[src/rtl/wb_program_loader_if.sv]
`default_nettype none
// ============================================================================
//  Module   : wb_program_loader_if
//  Purpose  : Bundles the program-word source handshake and the Wishbone
//             classic bus seen by wb_program_loader.
//  Signals  : src_valid/src_data/src_ready  - valid/ready word source
//             cyc_o/stb_o/we_o/adr_o/dat_o   - Wishbone master outputs
//             dat_i/ack_i                    - Wishbone slave responses
//  Modports : master - the loader's view
//             slave  - the source + memory side view
//  Revision : 1.0  initial release
// ============================================================================
interface wb_program_loader_if #(
  parameter int DATA_W = 32,
  parameter int ADDR_W = 32
) ();
  logic              src_valid;
  logic [DATA_W-1:0] src_data;
  logic              src_ready;
  logic              cyc_o;
  logic              stb_o;
  logic              we_o;
  logic [ADDR_W-1:0] adr_o;
  logic [DATA_W-1:0] dat_o;
  logic [DATA_W-1:0] dat_i;
  logic              ack_i;

  modport master (
    input  src_valid, src_data, dat_i, ack_i,
    output src_ready, cyc_o, stb_o, we_o, adr_o, dat_o
  );

  modport slave (
    output src_valid, src_data, dat_i, ack_i,
    input  src_ready, cyc_o, stb_o, we_o, adr_o, dat_o
  );
endinterface
`default_nettype wire

[src/rtl/wb_program_loader.sv]
`default_nettype none
// ============================================================================
//  Module   : wb_program_loader
//  Purpose  : Wishbone classic master that copies NUM_WORDS program words
//             from a valid/ready source into memory at BASE_ADDR+i, reads the
//             region back, compares running sums, and on a match hands the
//             memory to the core via core_select.
//  Ports    : clk         - system clock, rising edge
//             reset       - asynchronous, active-high
//             start       - 1-cycle pulse, accepted in IDLE/DONE/ERROR
//             bus         - source handshake + Wishbone master (interface)
//             core_select - 0 = loader owns memory, 1 = core owns memory
//             busy        - high in FETCH/WRITE/READ/CHECK
//             done        - high in DONE (verified load)
//             error       - high in ERROR, cleared by start or reset
//  Revision : 1.0  initial release
// ============================================================================
module wb_program_loader #(
  parameter int                DATA_W    = 32,
  parameter int                ADDR_W    = 32,
  parameter logic [ADDR_W-1:0] BASE_ADDR = '0,
  parameter int                NUM_WORDS = 100,
  parameter int                TIMEOUT   = 255
) (
  input  logic                  clk,
  input  logic                  reset,
  input  logic                  start,
  wb_program_loader_if.master   bus,
  output logic                  core_select,
  output logic                  busy,
  output logic                  done,
  output logic                  error
);

  localparam logic [2:0] S_IDLE  = 3'd0;
  localparam logic [2:0] S_FETCH = 3'd1;
  localparam logic [2:0] S_WRITE = 3'd2;
  localparam logic [2:0] S_READ  = 3'd3;
  localparam logic [2:0] S_CHECK = 3'd4;
  localparam logic [2:0] S_DONE  = 3'd5;
  localparam logic [2:0] S_ERROR = 3'd6;

  localparam int              IDX_W    = 16;
  localparam int              TMO_W    = $clog2(TIMEOUT + 1);
  localparam logic [IDX_W-1:0] LAST_IDX = IDX_W'(NUM_WORDS - 1);
  localparam logic [TMO_W-1:0] TMO_LAST = TMO_W'(TIMEOUT - 1);

  logic [2:0]        state_q,       state_d;
  logic [IDX_W-1:0]  idx_q,         idx_d;
  logic [DATA_W-1:0] wr_sum_q,      wr_sum_d;
  logic [DATA_W-1:0] rd_sum_q,      rd_sum_d;
  logic [TMO_W-1:0]  tmo_q,         tmo_d;
  logic              cyc_q,         cyc_d;
  logic              stb_q,         stb_d;
  logic              we_q,          we_d;
  logic [ADDR_W-1:0] adr_q,         adr_d;
  logic [DATA_W-1:0] dat_q,         dat_d;
  logic              core_select_q, core_select_d;

  logic              w_xfer;
  logic              w_stall;
  logic              w_last;
  logic [ADDR_W-1:0] w_cur_adr;

  // A transfer completes only while the strobe is up; stray acks are ignored.
  assign w_xfer    = stb_q & bus.ack_i;
  assign w_stall   = stb_q & ~bus.ack_i;
  assign w_last    = (idx_q == LAST_IDX);
  assign w_cur_adr = BASE_ADDR + ADDR_W'(idx_q);

  always_comb begin
    state_d       = state_q;
    idx_d         = idx_q;
    wr_sum_d      = wr_sum_q;
    rd_sum_d      = rd_sum_q;
    tmo_d         = tmo_q;
    cyc_d         = cyc_q;
    stb_d         = stb_q;
    we_d          = we_q;
    adr_d         = adr_q;
    dat_d         = dat_q;
    core_select_d = core_select_q;

    unique case (state_q)
      S_IDLE, S_DONE, S_ERROR: begin
        if (start) begin
          state_d       = S_FETCH;
          idx_d         = '0;
          wr_sum_d      = '0;
          rd_sum_d      = '0;
          tmo_d         = '0;
          cyc_d         = 1'b1;
          stb_d         = 1'b0;
          we_d          = 1'b0;
          core_select_d = 1'b0;
        end
      end

      S_FETCH: begin
        // Latch the word and strobe on the next cycle; the FETCH cycle itself
        // provides the mandatory strobe-low gap between writes.
        if (bus.src_valid) begin
          dat_d    = bus.src_data;
          adr_d    = w_cur_adr;
          wr_sum_d = wr_sum_q + bus.src_data;
          stb_d    = 1'b1;
          we_d     = 1'b1;
          state_d  = S_WRITE;
        end
      end

      S_WRITE: begin
        if (w_xfer) begin
          stb_d = 1'b0;
          tmo_d = '0;
          if (w_last) begin
            idx_d   = '0;
            we_d    = 1'b0;
            state_d = S_READ;
          end else begin
            idx_d   = idx_q + 1'b1;
            state_d = S_FETCH;
          end
        end
      end

      S_READ: begin
        if (!stb_q) begin
          // Strobe-low cycle after every completed transfer, then re-strobe.
          stb_d = 1'b1;
          we_d  = 1'b0;
          adr_d = w_cur_adr;
        end else if (bus.ack_i) begin
          rd_sum_d = rd_sum_q + bus.dat_i;
          stb_d    = 1'b0;
          tmo_d    = '0;
          if (w_last) begin
            cyc_d   = 1'b0;
            state_d = S_CHECK;
          end else begin
            idx_d = idx_q + 1'b1;
          end
        end
      end

      S_CHECK: begin
        if (wr_sum_q == rd_sum_q) begin
          core_select_d = 1'b1;
          state_d       = S_DONE;
        end else begin
          state_d = S_ERROR;
        end
      end

      default: begin
        state_d = S_IDLE;
      end
    endcase

    // Slave watchdog overrides the normal flow: after TIMEOUT unacknowledged
    // strobe cycles the bus is released and the load is abandoned.
    if (w_stall) begin
      if (tmo_q == TMO_LAST) begin
        state_d       = S_ERROR;
        cyc_d         = 1'b0;
        stb_d         = 1'b0;
        we_d          = 1'b0;
        core_select_d = 1'b0;
        tmo_d         = '0;
      end else begin
        tmo_d = tmo_q + 1'b1;
      end
    end
  end

  always_ff @(posedge clk or posedge reset) begin
    if (reset) begin
      state_q       <= S_IDLE;
      idx_q         <= '0;
      wr_sum_q      <= '0;
      rd_sum_q      <= '0;
      tmo_q         <= '0;
      cyc_q         <= 1'b0;
      stb_q         <= 1'b0;
      we_q          <= 1'b0;
      adr_q         <= '0;
      dat_q         <= '0;
      core_select_q <= 1'b0;
    end else begin
      state_q       <= state_d;
      idx_q         <= idx_d;
      wr_sum_q      <= wr_sum_d;
      rd_sum_q      <= rd_sum_d;
      tmo_q         <= tmo_d;
      cyc_q         <= cyc_d;
      stb_q         <= stb_d;
      we_q          <= we_d;
      adr_q         <= adr_d;
      dat_q         <= dat_d;
      core_select_q <= core_select_d;
    end
  end

  assign bus.src_ready = (state_q == S_FETCH);
  assign bus.cyc_o     = cyc_q;
  assign bus.stb_o     = stb_q;
  assign bus.we_o      = we_q;
  assign bus.adr_o     = adr_q;
  assign bus.dat_o     = dat_q;

  assign core_select = core_select_q;
  assign done        = (state_q == S_DONE);
  assign error       = (state_q == S_ERROR);
  assign busy        = (state_q == S_FETCH) | (state_q == S_WRITE) |
                       (state_q == S_READ)  | (state_q == S_CHECK);

endmodule
`default_nettype wire
[src/flat_wrapper.sv]
// flat-port wrapper written by rule: the top's interface ports become plain ports
module wb_program_loader_flat 
#(
  parameter int                DATA_W    = 32,
  parameter int                ADDR_W    = 32,
  parameter logic [ADDR_W-1:0] BASE_ADDR = '0,
  parameter int                NUM_WORDS = 100,
  parameter int                TIMEOUT   = 255
)
  (clk, reset, start, core_select, busy, done, error, bus_src_valid, bus_src_data, bus_dat_i, bus_ack_i, bus_src_ready, bus_cyc_o, bus_stb_o, bus_we_o, bus_adr_o, bus_dat_o);
  wb_program_loader_if #(.DATA_W(DATA_W), .ADDR_W(ADDR_W)) bus_i ();
  input  logic clk;
  input  logic reset;
  input  logic start;
  output logic core_select;
  output logic busy;
  output logic done;
  output logic error;
  input wire logic [$bits(bus_i.src_valid)-1:0] bus_src_valid;
  input wire logic [$bits(bus_i.src_data)-1:0] bus_src_data;
  input wire logic [$bits(bus_i.dat_i)-1:0] bus_dat_i;
  input wire logic [$bits(bus_i.ack_i)-1:0] bus_ack_i;
  output wire logic [$bits(bus_i.src_ready)-1:0] bus_src_ready;
  output wire logic [$bits(bus_i.cyc_o)-1:0] bus_cyc_o;
  output wire logic [$bits(bus_i.stb_o)-1:0] bus_stb_o;
  output wire logic [$bits(bus_i.we_o)-1:0] bus_we_o;
  output wire logic [$bits(bus_i.adr_o)-1:0] bus_adr_o;
  output wire logic [$bits(bus_i.dat_o)-1:0] bus_dat_o;
  assign bus_i.src_valid = bus_src_valid;
  assign bus_i.src_data = bus_src_data;
  assign bus_i.dat_i = bus_dat_i;
  assign bus_i.ack_i = bus_ack_i;
  assign bus_src_ready = bus_i.src_ready;
  assign bus_cyc_o = bus_i.cyc_o;
  assign bus_stb_o = bus_i.stb_o;
  assign bus_we_o = bus_i.we_o;
  assign bus_adr_o = bus_i.adr_o;
  assign bus_dat_o = bus_i.dat_o;
  wb_program_loader #(.DATA_W(DATA_W), .ADDR_W(ADDR_W), .BASE_ADDR(BASE_ADDR), .NUM_WORDS(NUM_WORDS), .TIMEOUT(TIMEOUT)) u_core (.clk(clk), .reset(reset), .start(start), .bus(bus_i), .core_select(core_select), .busy(busy), .done(done), .error(error));
endmodule
[config.mk]
export PLATFORM = asap7
export DESIGN_NAME = wb_program_loader_flat
export DESIGN_NICKNAME = d
export VERILOG_FILES = /design/src/rtl/wb_program_loader_if.sv /design/src/rtl/wb_program_loader.sv /design/src/flat_wrapper.sv
export SDC_FILE = /design/constraint.sdc
export NUM_CORES = 1
export LEC_CHECK = 0
export BUFFER_PORTS_ARGS = -buffer_cell BUFx2_ASAP7_75t_R
export CAP_MARGIN = 10
export CELL_PAD_IN_SITES_DETAIL_PLACEMENT = 0
export CELL_PAD_IN_SITES_GLOBAL_PLACEMENT = 1
export CORE_MARGIN = 1.2
export CORE_UTILIZATION = 48
export CORNER = WC
export DETAILED_ROUTE_END_ITERATION = 10
export PLACE_DENSITY = 0.9
export SLEW_MARGIN = 20
export SYNTH_ARGS = -nofsm -noshare
export SYNTH_HDL_FRONTEND = slang
export SYNTH_SLANG_ARGS = --single-unit
[constraint.sdc]
# times in ps, capacitances in fF
create_clock -name clk -period 1480 [get_ports clk]
set_input_delay 296 -clock clk [delete_from_list [all_inputs] [get_ports clk]]
set_output_delay 296 -clock clk [all_outputs]
set_load 2 [all_outputs]
[Word-level counts from Yosys, hierarchy flattened]
Cells that the tools add are included.
Storage, ports and cells
  flip-flop bits (word level): 159
  output and inout port bits: 72
Cells by class
  add/subtract/negate cells: 4
  eq/ne operators: 20
  muxes and demuxes: 62
  bitwise logic cells: 6
  reduce and logical (&&, ||, !) cells: 13
Operators by type and width (count)
  32-bit two-way mux: 6
  32-bit case mux with 2 select lines: 3
  16-bit two-way mux: 6
  32-bit adder: 2
  8-bit two-way mux: 6
  16-bit case mux with 3 select lines: 1
  32-bit equality test: 1
  1-bit two-way mux: 24
  3-bit two-way mux: 8
  8-bit case mux with 3 select lines: 1
  16-bit by 1-bit adder with 16-bit output (second input constant): 1
  16-bit by 7-bit equality test with 1-bit output (second input constant): 1
  3-bit case mux with 5 select lines: 1
  2-bit inequality test (second input constant): 5
  3-bit equality test (second input constant): 3
  8-bit by 1-bit adder with 8-bit output (second input constant): 1
  8-bit equality test (second input constant): 1
  1-bit case mux with 4 select lines: 2
  3-bit by 2-bit equality test with 1-bit output (second input constant): 2
  3-bit by 1-bit inequality test with 1-bit output (second input constant): 2
  3-bit by 2-bit inequality test with 1-bit output (second input constant): 2
  3-bit AND reduction: 2
  6-bit AND reduction: 1
  2-bit nonzero test: 3
  14 further kinds: 20

[Logic depth before layout (Yosys ltp)]
Gate-level depths: netlist of the first run.
  depth in word-level cells: 7
  depth in mapped cells: 12
  gate-level depth less buffers: 12

[Worst setup path after synthesis of the first run]
No wires, ideal clock.
  path kind: input to register
  from: input bus_dat_i[0]
  to: register u_core.rd_sum_q[22]
  arrival time: 741.8 ps
  required time: 1441.9 ps
  setup slack: 700.2 ps
  cell stages on the path: 11
  path buffers: 0
  cell sequence: AND2x2 > FAx1 > INVx1 > MAJx2 > MAJx2 > AO22x1 > AO21x1 > AO21x1 > XOR2x2 > OA211x2 > AOI21x1
Between the ends
  longest elaborated chain between the ends: 4
Ends and longest elaborated chain
  start: declaration: RTL line flat_wrapper.sv:21  | input wire logic [$bits(bus_i.dat_i)-1:0] bus_dat_i;
  32-bit adder: RTL line wb_program_loader.sv:134  | rd_sum_d = rd_sum_q + bus.dat_i;
  32-bit two-way mux: RTL line wb_program_loader.sv:133  | end else if (bus.ack_i) begin
  32-bit two-way mux: RTL line wb_program_loader.sv:128  | if (!stb_q) begin
  32-bit case mux with 2 select lines: RTL line wb_program_loader.sv:84  | unique case (state_q)
  end signal: assignment: RTL line wb_program_loader.sv:193  | rd_sum_q <= rd_sum_d;
  end: declaration: RTL line wb_program_loader.sv:51  | logic [DATA_W-1:0] rd_sum_q, rd_sum_d;
Every way passes these cells. The select of a mux whose other input is x is not followed.
A chain may end at the register's enable or synchronous reset.

[Worst setup path in the final report of the first run]
  from: register u_core.state_q[0]
  to: output bus_src_ready
Between the ends
  longest elaborated chain between the ends: 1
Ends and longest elaborated chain
  start: declaration: RTL line wb_program_loader.sv:48  | logic [2:0] state_q, state_d;
  start signal: assignment: RTL line wb_program_loader.sv:190  | state_q <= state_d;
  3-bit by 1-bit equality test with 1-bit output: RTL line wb_program_loader.sv:204  | assign bus.src_ready = (state_q == S_FETCH);
  end: declaration: RTL line flat_wrapper.sv:23  | output wire logic [$bits(bus_i.src_ready)-1:0] bus_src_ready;
Every way passes these cells.

==> metrics.txt, run 1 <==
outcome=finished, final reports clean; post-synthesis xor/xnor area fraction=0.1157; final setup fails=0; grt total ovfl=0; routed wire length=4309 um; asr flop ratio synth=1.000; synth warn=1; GRT Resource Usage Total=0.1067; root buffer cell=BUFx4; share of layout cells above drive strength 1=0.3879; DP Wirelength=3350 um; Top FF cell, synth=DFFASRHQNx1; Seq pwr share=0.261; synthesized flop and latch total=143; clock sink total=143; mapped cell area=184.4 sq um; most frequent cells in the layout=INVx1 (165), AO21x1 (151), DFFASRHQNx1 (143), TIEHIx1 (143), BUFx2 (134); Static Leakage=2086 nW; Simple-Gate Fraction of Synth Area=0.2168; PwrDens=3444 nW/um^2; row count=72; Setup CP Type=reg -> out; r2r setup slk=647 ps; Worst Hold Class=reg -> reg; Num CTS Buffers=17; Post-CTS Hold Buffers=0; wire per inst=2.332 um; largest net degree at the start of global routing=74; RSZ-0062 raised after global routing=false; Crit Path Max Fanout=28; Max Clock Skew=8.877 ps; Max Slew Vio Count=0; internal power=0.0004116 W; post-route ant nets=0; CTS tree=built; port bufs=124; Setup crit start=u_core.state_q[0]; clock-pin slew on the worst setup and hold paths=25 ps; Core ar.=380.0 sq um; IO Count=141; # DRC=0; number of global-route vias before repair=12770; Mapped Cells=1448; slew margin rel.=0.2650; fin crit period=972.3 ps; DIE WIDTH=22.00 um; first-pass GRT wire length=6643 um; GPL Wtd Cong=0.5828; switch share=0.4164; Pwr Total=0.0007088 W; Via Count=14380; Final Hold Viols=0; Setup crit end kind=primary output; adder-cell share of the synthesized area=0.02641; Die Y=22.00 um; final setup TNS=0 ps; Initial Utilization=0.4853; commonest non-fill, non-tap cell in the layout=INVx1; worst-case vdd ir drop=0.001118 V; syn avg cell area=0.1274 sq um; Setup crit end=bus_src_ready; # Post-CTS Setup Buffers=0; Sw Pwr=0.0002951 W; H-Tree Depth=4; Reg2Reg Depth=10; nets=1762; fin crit share=0.6570; sequential share of the synthesized area=0.2939; Compound-Gate Fraction of Synth Area=0.2792; Crit path arrival time=676 ps; area grow syn2layout=11.58%; ant diodes=0; first-iteration detailed-routing DRC count=309; Worst setup SP type=flip-flop; Max Root-Sink Buffers=2; CP required=1184 ps; measured slew at the worst slew-check pin=235.2 ps; vias per cell=7.782; combinational share of power=0.617; DIE AREA=484.0 sq um; worst r2r src=u_core.state_q[0]; drt pass-1 iters=3; Reg2Reg Capture Point=u_core.wr_sum_q[17]; largest family of logic cells by synthesized area=compound AO/OA/AOI/OAI gates; Max-Cap Viols=0; Netlist cell types=39; clock network power share=0.122; fillers=2083; Clk Latency, worst-skew pair=129 ps; Max Fclk=1028 MHz; post-cts resize count=0
==> cells in the mapped netlist, drive strengths merged, types with 3 or more instances <==
| library cell | instances | area [sq um] |
|---|---|---|
| XOR2 | 46 | 7.377 |
| AND3 | 71 | 6.211 |
| NOR2 | 19 | 1.662 |
| NAND3 | 8 | 1.283 |
| OR3 | 42 | 3.674 |
| DFFASRHQN | 143 | 54.21 |
| XNOR2 | 87 | 13.95 |
| OA211 | 46 | 5.365 |
| AND2 | 126 | 11.02 |
| INV | 166 | 7.261 |
| AO211 | 6 | 1.400 |
| NOR3 | 7 | 1.123 |
| AO21 | 151 | 13.21 |
| AO22 | 14 | 1.837 |
| BUF | 71 | 5.205 |
| OR4 | 19 | 1.939 |
| AO221 | 15 | 2.187 |
| OAI21 | 50 | 5.832 |
| AOI22 | 3 | 0.4374 |
| AOI221 | 7 | 1.429 |
| MAJ | 34 | 4.461 |
| AND5 | 8 | 0.9331 |
| NAND2 | 85 | 7.436 |
| OR5 | 4 | 0.4666 |
| OA21 | 104 | 10.61 |
| AOI21 | 37 | 4.316 |
| AO32 | 9 | 1.050 |
| AOI211 | 10 | 1.750 |
| AND4 | 14 | 1.429 |
| OA31 | 5 | 1.094 |
| OR2 | 32 | 2.799 |
==> flip-flops by register name, summed over array words and instances, names as in the netlist <==
signal	flops
u_core.bus.we_o	1
u_core.tmo_q	8
u_core.idx_q	16
u_core.core_select	1
u_core.bus.adr_o	16
u_core.wr_sum_q	32
u_core.bus.stb_o	1
u_core.rd_sum_q	32
u_core.bus.cyc_o	1
u_core.bus.dat_o	32
u_core.state_q	3
==> worst min-delay path by stage <==
| stage | from | end | depth (start not counted) |
|---|---|---|---|
| 6_report | u_core.bus.dat_o[24] | u_core.bus.dat_o[24] | 1 |
| 5_1_grt | u_core.bus.dat_o[24] | u_core.bus.dat_o[24] | 1 |
| 4_1_cts | u_core.bus.dat_o[24] | u_core.bus.dat_o[24] | 1 |
| 3_5_place_dp | u_core.bus.dat_o[24] | u_core.bus.dat_o[24] | 1 |
| 3_3_place_gp | u_core.bus.dat_o[24] | u_core.bus.dat_o[24] | 1 |
| 2_1_floorplan | u_core.bus.dat_o[24] | u_core.bus.dat_o[24] | 1 |
==> per-layer routing <==
metal  global-route usage  wire length (um)  share of wire
M2                 0.2623              1707           0.40
M5                0.02319               112          0.026
M4                0.02899               463           0.11
M3                 0.2072              2026           0.47
M6                      0                 0              0
M7                      0                 0              0
==> critical path, cell delays in order (launching register included) <==
cell and delay (ps):
DFFASRHQNx1 144, INVx1 71, AND3x1 126, BUFx2 121
BUFx2 66
==> cell families after synthesis <==
group | Yosys count
AO/OA/AOI/OAI | 462
XOR/XNOR | 133
adder cells (fa/ha/maj) | 36
buffers and inverters | 237
flip-flops | 143
other | 2
AND/OR/NAND/NOR | 435
==> per-stage QoR <==
step                      hold slack, ps  instances  setup WS (ps)  cell area [sq um]  utilization
after global routing               88.38       1848          482.6              205.8       0.5415
final                              87.01       1848          507.7              205.8       0.5415
after floorplan                    81.42       1605          501.6              191.3            -
after global placement             85.61       1812          647.7              200.2       0.5268
after CTS                          86.53       1844          513.7              205.2       0.5401
after detailed placement           86.46       1812          642.3              200.2       0.5268
==> power groups by stage <==
stage	clock [W]	combinational [W]	sequential, W
after floorplan	0	0.000384	0.000172
after global placement	0	0.000431	0.000185
after detailed placement	0	0.000434	0.000186
after CTS	0.0000875	0.000435	0.000184
after global routing	0.0000909	0.000457	0.000188
final	0.0000868	0.000437	0.000185
==> area by class of cell <==
class                           count  area (sq um)  share of cell area
Multi-Input combinational cell   1066         117.7              0.5718
Sequential cell                   143         54.21              0.2634
Timing Repair Buffer              138         10.41             0.05059
Inverter                          166         7.305             0.03550
Tie cell                          159         6.955             0.03380
Tap cell                          144         4.199             0.02041
Clock buffer                       22         4.097             0.01991
Clock inverter                     10        0.9477            0.004605
Power figures use the tool's default switching activity.
==> inputs of run 2 (changes only) <==
==> constraint.sdc (replaced) <==
# times in ps, capacitances in fF
create_clock -name clk -period 906 [get_ports clk]
set_input_delay 181.2 -clock clk [delete_from_list [all_inputs] [get_ports clk]]
set_output_delay 181.2 -clock clk [all_outputs]
set_load 2 [all_outputs]
==> run 2 against run 1 <==
  * Wire length decreased by 1.7%
  * Critical endpoint unchanged
  * First-iteration DRC count increased by 19%
  * Worst hold slack got worse by 0.67 ps
  * Non-clock buffer count decreased by 3
  * Design area decreased by 0.22%
  * Sequential power increased by 63%
  * Via count decreased by 0.61%
  * Sequential cell count unchanged
  * Largest cell class unchanged
  * Total power increased by 63%
==> metrics.txt, run 2 (synthesized netlist as in run 1, its figures left out) <==
switch share=0.4155 (-0.0008818); Fin Hold WS=86.34 ps (-0.6680 ps); share of layout cells above drive strength 1=0.3868 (-0.001080); port bufs=124 (unchanged); outcome=finished, final reports clean; DIE AREA=484.0 sq um (unchanged); Crit path arrival time=577 ps (-100 ps); Crit Path Max Fanout=38 (+36%); final setup fails=0 (unchanged); DIE WIDTH=22.00 um (unchanged); first-iteration detailed-routing DRC count=367 (+19%); Non-Filler Instances=1845 (-0.16%); clock sink total=143 (unchanged); Initial Utilization=0.4853 (unchanged); Max Clock Skew=9.786 ps (+0.9083 ps); measured slew at the worst slew-check pin=244.0 ps (+8.836 ps); fin crit period=757.8 ps; GPL Wtd Cong=0.5826 (about the same); row count=72 (unchanged); RSZ-0062 raised after global routing=false; first-pass GRT wire length=6548 um (-1.4%); Max Slew Vio Count=0 (unchanged); nets=1759 (-0.17%); Max-Cap Viols=0 (unchanged); Worst setup SP type=flip-flop; Post-Place Cells=1813 (+0.055%); post-route ant nets=0 (unchanged); Place WS=176.0 ps (-466.3 ps); Via Count=14290 (-0.61%); area grow syn2layout=11.34%; Final Hold Viols=0 (unchanged); largest net degree at the start of global routing=72 (-2.7%); clock network power share=0.123 (about the same); Setup crit end kind=primary output; post-cts resize count=0 (unchanged); Sw Pwr=0.0004795 W (+62%); fillers=1995 (-4.2%); Core ar.=380.0 sq um (unchanged); Static Leakage=2078 nW (-0.38%); grt total ovfl=0 (unchanged); Worst Hold Class=in -> async; Setup CP Type=reg -> out; final setup TNS=0 ps (unchanged); final worst setup slack=148.2 ps (-359.4 ps); worst-case vdd ir drop=0.001976 V (+77%); root buffer cell=BUFx4; wire per inst=2.295 um (-1.6%); area occupied by multi-input gates=117.7 sq um (unchanged); fin crit share=0.8364; routed wire length=4234 um (-1.7%); most frequent cells in the layout=INVx1 (165), AO21x1 (151), DFFASRHQNx1 (143), TIEHIx1 (143), BUFx2 (134); commonest non-fill, non-tap cell in the layout=INVx1; combinational share of power=0.616 (about the same); Seq pwr share=0.261 (about the same); GRT Resource Usage Total=0.1051 (-0.001559); CTS tree=built; DP Wirelength=3317 um (-1.0%); # Post-CTS Setup Buffers=0 (unchanged); register area=54.21 sq um (unchanged); drt pass-1 iters=4 (+1); internal power=0.0006724 W (+63%); Post-CTS Hold Buffers=0 (unchanged); number of global-route vias before repair=12590 (-1.4%); ant diodes=0 (unchanged); H-Tree Depth=4 (unchanged); Max Root-Sink Buffers=2 (unchanged); clock-pin slew on the worst setup and hold paths=24 ps (about the same); vias per cell=7.747 (-0.45%); # DRC=0 (unchanged); Num CTS Buffers=17 (unchanged); PwrDens=5620 nW/um^2 (+63%); CP required=725 ps (-459 ps); IO Count=141 (unchanged); Max Fclk=1320 MHz; slew margin rel.=0.2374 (-0.02761); Die Y=22.00 um (unchanged); Clk Latency, worst-skew pair=130 ps (about the same)
==> run 2: changes by cell type in the layout (fill, tap and decap cells not counted), sizes merged <==
| cell | before | now |
|---|---|---|
| BUF | 160 | 157 |
==> run 2: cell type report <==
type,count,area share
clock inverters,10,0.004544
multi-input cells,1066,0.5730
well taps,144,0.02045
repair buffers,135,0.04843
clock buffers,22,0.02010
flip-flops and latches,143,0.2640
tie cells,159,0.03387
inverters,166,0.03557
==> run 2: layer usage <==
| layer | vias to the layer above | GRT usage | wire [um] |
|---|---|---|---|
| M1 | 5315 | - | - |
| M2 | 7922 | 0.2644 | 1710 |
| M3 | 945 | 0.2008 | 1955 |
| M4 | 112 | 0.02291 | 441 |
| M5 | 0 | 0.02685 | 126 |
| M6 | 0 | 0 | 0 |
| M7 | - | 0 | 0 |
==> run 2: path summary, 6_finish.rpt <==
kind                                       from  slack (ps)  cells after the start                    to
max                           u_core.state_q[0]         148                      4         bus_src_ready
min                                       reset          86                      2   u_core.bus.adr_o[9]
max reg2reg                   u_core.state_q[1]         169                      9       u_core.tmo_q[7]
min reg2reg                u_core.bus.dat_o[24]          87                      1  u_core.bus.dat_o[24]
max in group asynchronous                 reset         589                      3   u_core.wr_sum_q[23]
min in group clk           u_core.bus.dat_o[24]          87                      1  u_core.bus.dat_o[24]
==> run 2: critical path, stage by stage, from the launching register on <==
cell and delay (ps):
DFFASRHQNx1 145, INVx1 69, AND3x1 66, BUFx3 93, BUFx2 64
==> run 2: through the flow <==
step	instance area (sq um)	power [W]	utilization
after floorplan	191.3	0.0009067	-
final	205.3	0.001154	0.5403
after CTS	205.3	0.001153	0.5403
after global placement	200.3	0.001003	0.5270
after global routing	205.3	0.001198	0.5403
after detailed placement	200.3	0.001010	0.5270
==> run 2: power groups by stage <==
stage,Sequential (W),Combinational (W),Clock (W)
after global routing,0.000306,0.000743,0.000149
after global placement,0.000302,0.000702,0
after detailed placement,0.000303,0.000707,0
after CTS,0.000300,0.000709,0.000143
final,0.000301,0.000711,0.000141
after floorplan,0.000281,0.000626,0
==> inputs of run 3 (changes only) <==
==> constraint.sdc (replaced) <==
# times in ps, capacitances in fF
create_clock -name clk -period 720 [get_ports clk]
set_input_delay 144 -clock clk [delete_from_list [all_inputs] [get_ports clk]]
set_output_delay 144 -clock clk [all_outputs]
set_load 2 [all_outputs]
==> run 3 against run 2 <==
  * Cell count up 0.87%
  * Clock power up 22%
  * Setup slack worse by 110 ps
  * Core utilization up 0.34 points
  * Non-clock buffer count up 16
  * Sequential power up 24%
  * Die area unchanged
  * Sequential cell count unchanged
  * Total power up 26%
  * Via count up 0.62%
  * Register-to-register slack worse by 120 ps
  * Design area up 0.62%
==> metrics.txt, run 3 (synthesized netlist as in run 1, its figures left out) <==
first-pass GRT wire length=6665 um (+1.8%); largest net degree at the start of global routing=59 (-18%); final setup TNS=0 ps (unchanged); routed length on M4=425 um (-3.6%); Max Slew Vio Count=0 (unchanged); DIE WIDTH=22.00 um (unchanged); DP Wirelength=3371 um (+1.6%); Die Y=22.00 um (unchanged); GPL Wtd Cong=0.5903 (+1.3%); CP required=576 ps (-149 ps); Max-Cap Viols=0 (unchanged); Setup crit end kind=primary output; ant diodes=0 (unchanged); DIE AREA=484.0 sq um (unchanged); outcome=finished, final reports clean; measured slew at the worst slew-check pin=234.2 ps (-9.779 ps); routed wire length=4308 um (+1.7%); nets=1775 (+0.91%); Worst setup SP type=flip-flop; H-Tree Depth=4 (unchanged); M3 Wirelength=2032 um (+3.9%); fin crit period=682.7 ps; clock sink total=143 (unchanged); vias per cell=7.728 (-0.25%); share of layout cells above drive strength 1=0.3925 (+0.005714); Via Count=14380 (+0.62%); CTS tree=built; Crit Path Max Fanout=38 (unchanged); area grow syn2layout=12.03%; most frequent cells in the layout=INVx1 (165), AO21x1 (151), BUFx2 (147), DFFASRHQNx1 (143), TIEHIx1 (143); Clk Latency, worst-skew pair=132 ps (+2 ps); Initial Utilization=0.4853 (unchanged); # DRC=0 (unchanged); Setup CP Type=reg -> out; number of global-route vias before repair=12790 (+1.6%); worst-case vdd ir drop=0.002775 V (+40%); commonest non-fill, non-tap cell in the layout=INVx1; Worst Hold Class=in -> async; fin crit share=0.9482; port bufs=124 (unchanged); grt total ovfl=0 (unchanged); Max Fclk=1465 MHz; clock-pin slew on the worst setup and hold paths=24 ps (about the same); first-iteration detailed-routing DRC count=391 (+6.5%); Static Leakage=2106 nW (+1.3%); PwrDens=7049 nW/um^2 (+25%); Max Clock Skew=11.49 ps (+1.702 ps); root buffer cell=BUFx4; drt pass-1 iters=4 (unchanged); Crit path arrival time=539 ps (-38 ps); post-route ant nets=0 (unchanged); GRT Resource Usage Total=0.1077 (+0.002509); slew margin rel.=0.2680 (+0.03056); Final Hold Viols=0 (unchanged); row count=72 (unchanged); RSZ-0062 raised after global routing=false; final setup fails=0 (unchanged); Pwr Total=0.001456 W (+26%); wire per inst=2.315 um (+0.87%); Num CTS Buffers=17 (unchanged); final worst setup slack=37.31 ps (-110.9 ps); wire length on M2=1736 um (+1.5%); IO Count=141 (unchanged); Place WS=27.43 ps (-148.5 ps); Max Root-Sink Buffers=2 (unchanged); Core ar.=380.0 sq um (unchanged)
==> run 3: cell count changes in the layout (fill, tap and decap cells not counted) <==
cell    delta
INVx5      -3
BUFx3      +2
INVx3      +1
BUFx4      +1
BUFx5      -2
BUFx2     +13
BUFx6f     +5
BUFx10     -1
==> run 3: layout make-up <==
class,count,area (sq um)
clock buffers,24,4.141
inverters,166,7.334
well taps,144,4.199
fillers,2032,173.4
tie cells,159,6.955
flip-flops and latches,143,54.21
repair buffers,151,11.45
multi-input cells,1066,117.7
clock inverters,8,0.6707
==> run 3: metal layers <==
metal	up-vias	global-route usage	part of all wire
M1	5347	-	-
M2	7992	0.2708	0.40
M3	937	0.2061	0.47
M4	106	0.02483	0.099
M5	0	0.02535	0.026
M6	0	0	0
M7	-	0	0
==> run 3: worst paths after layout <==
kind	start	endpoint	slack, ps	cells after the start
max	u_core.state_q[0]	bus_src_ready	37	4
min reg2reg	u_core.bus.dat_o[24]	u_core.bus.dat_o[24]	86	1
max in group asynchronous	reset	u_core.wr_sum_q[23]	492	3
min	reset	u_core.bus.adr_o[9]	44	2
min in group clk	bus_src_data[31]	u_core.bus.dat_o[31]	55	2
max reg2reg	u_core.idx_q[2]	u_core.idx_q[15]	54	9
==> run 3: worst max-delay path, stage by stage (launching register included) <==
cell	delay (ps)
DFFASRHQNx1	123
INVx1	63
AND3x1	62
BUFx4	87
BUFx2	58
==> run 3: what timing repair did <==
action,4_1_cts,5_1_grt
gates resized for setup,0,1
setup buffers,0,4
endpoints found under the setup margin,0,1
hold endpoints to repair,0,0
hold buffers,0,0
==> run 3: power breakdown <==
group | internal, W | switching (W)
clock network | 0.0000953 | 0.0000765
logic | 0.000469 | 0.000442
registers | 0.000286 | 0.0000859
==> run 3: stage by stage <==
| stage | cells | cell area, sq um | hold slack, ps | utilization |
|---|---|---|---|---|
| detailed placement | 1825 | 201.5 | 87.74 | 0.5302 |
| floorplan | 1605 | 191.3 | 81.42 | - |
| global route | 1861 | 206.6 | 37.27 | 0.5437 |
| global placement | 1825 | 201.5 | 85.04 | 0.5302 |
| CTS | 1857 | 206.3 | 41.85 | 0.5429 |
| finish | 1861 | 206.6 | 44.02 | 0.5437 |
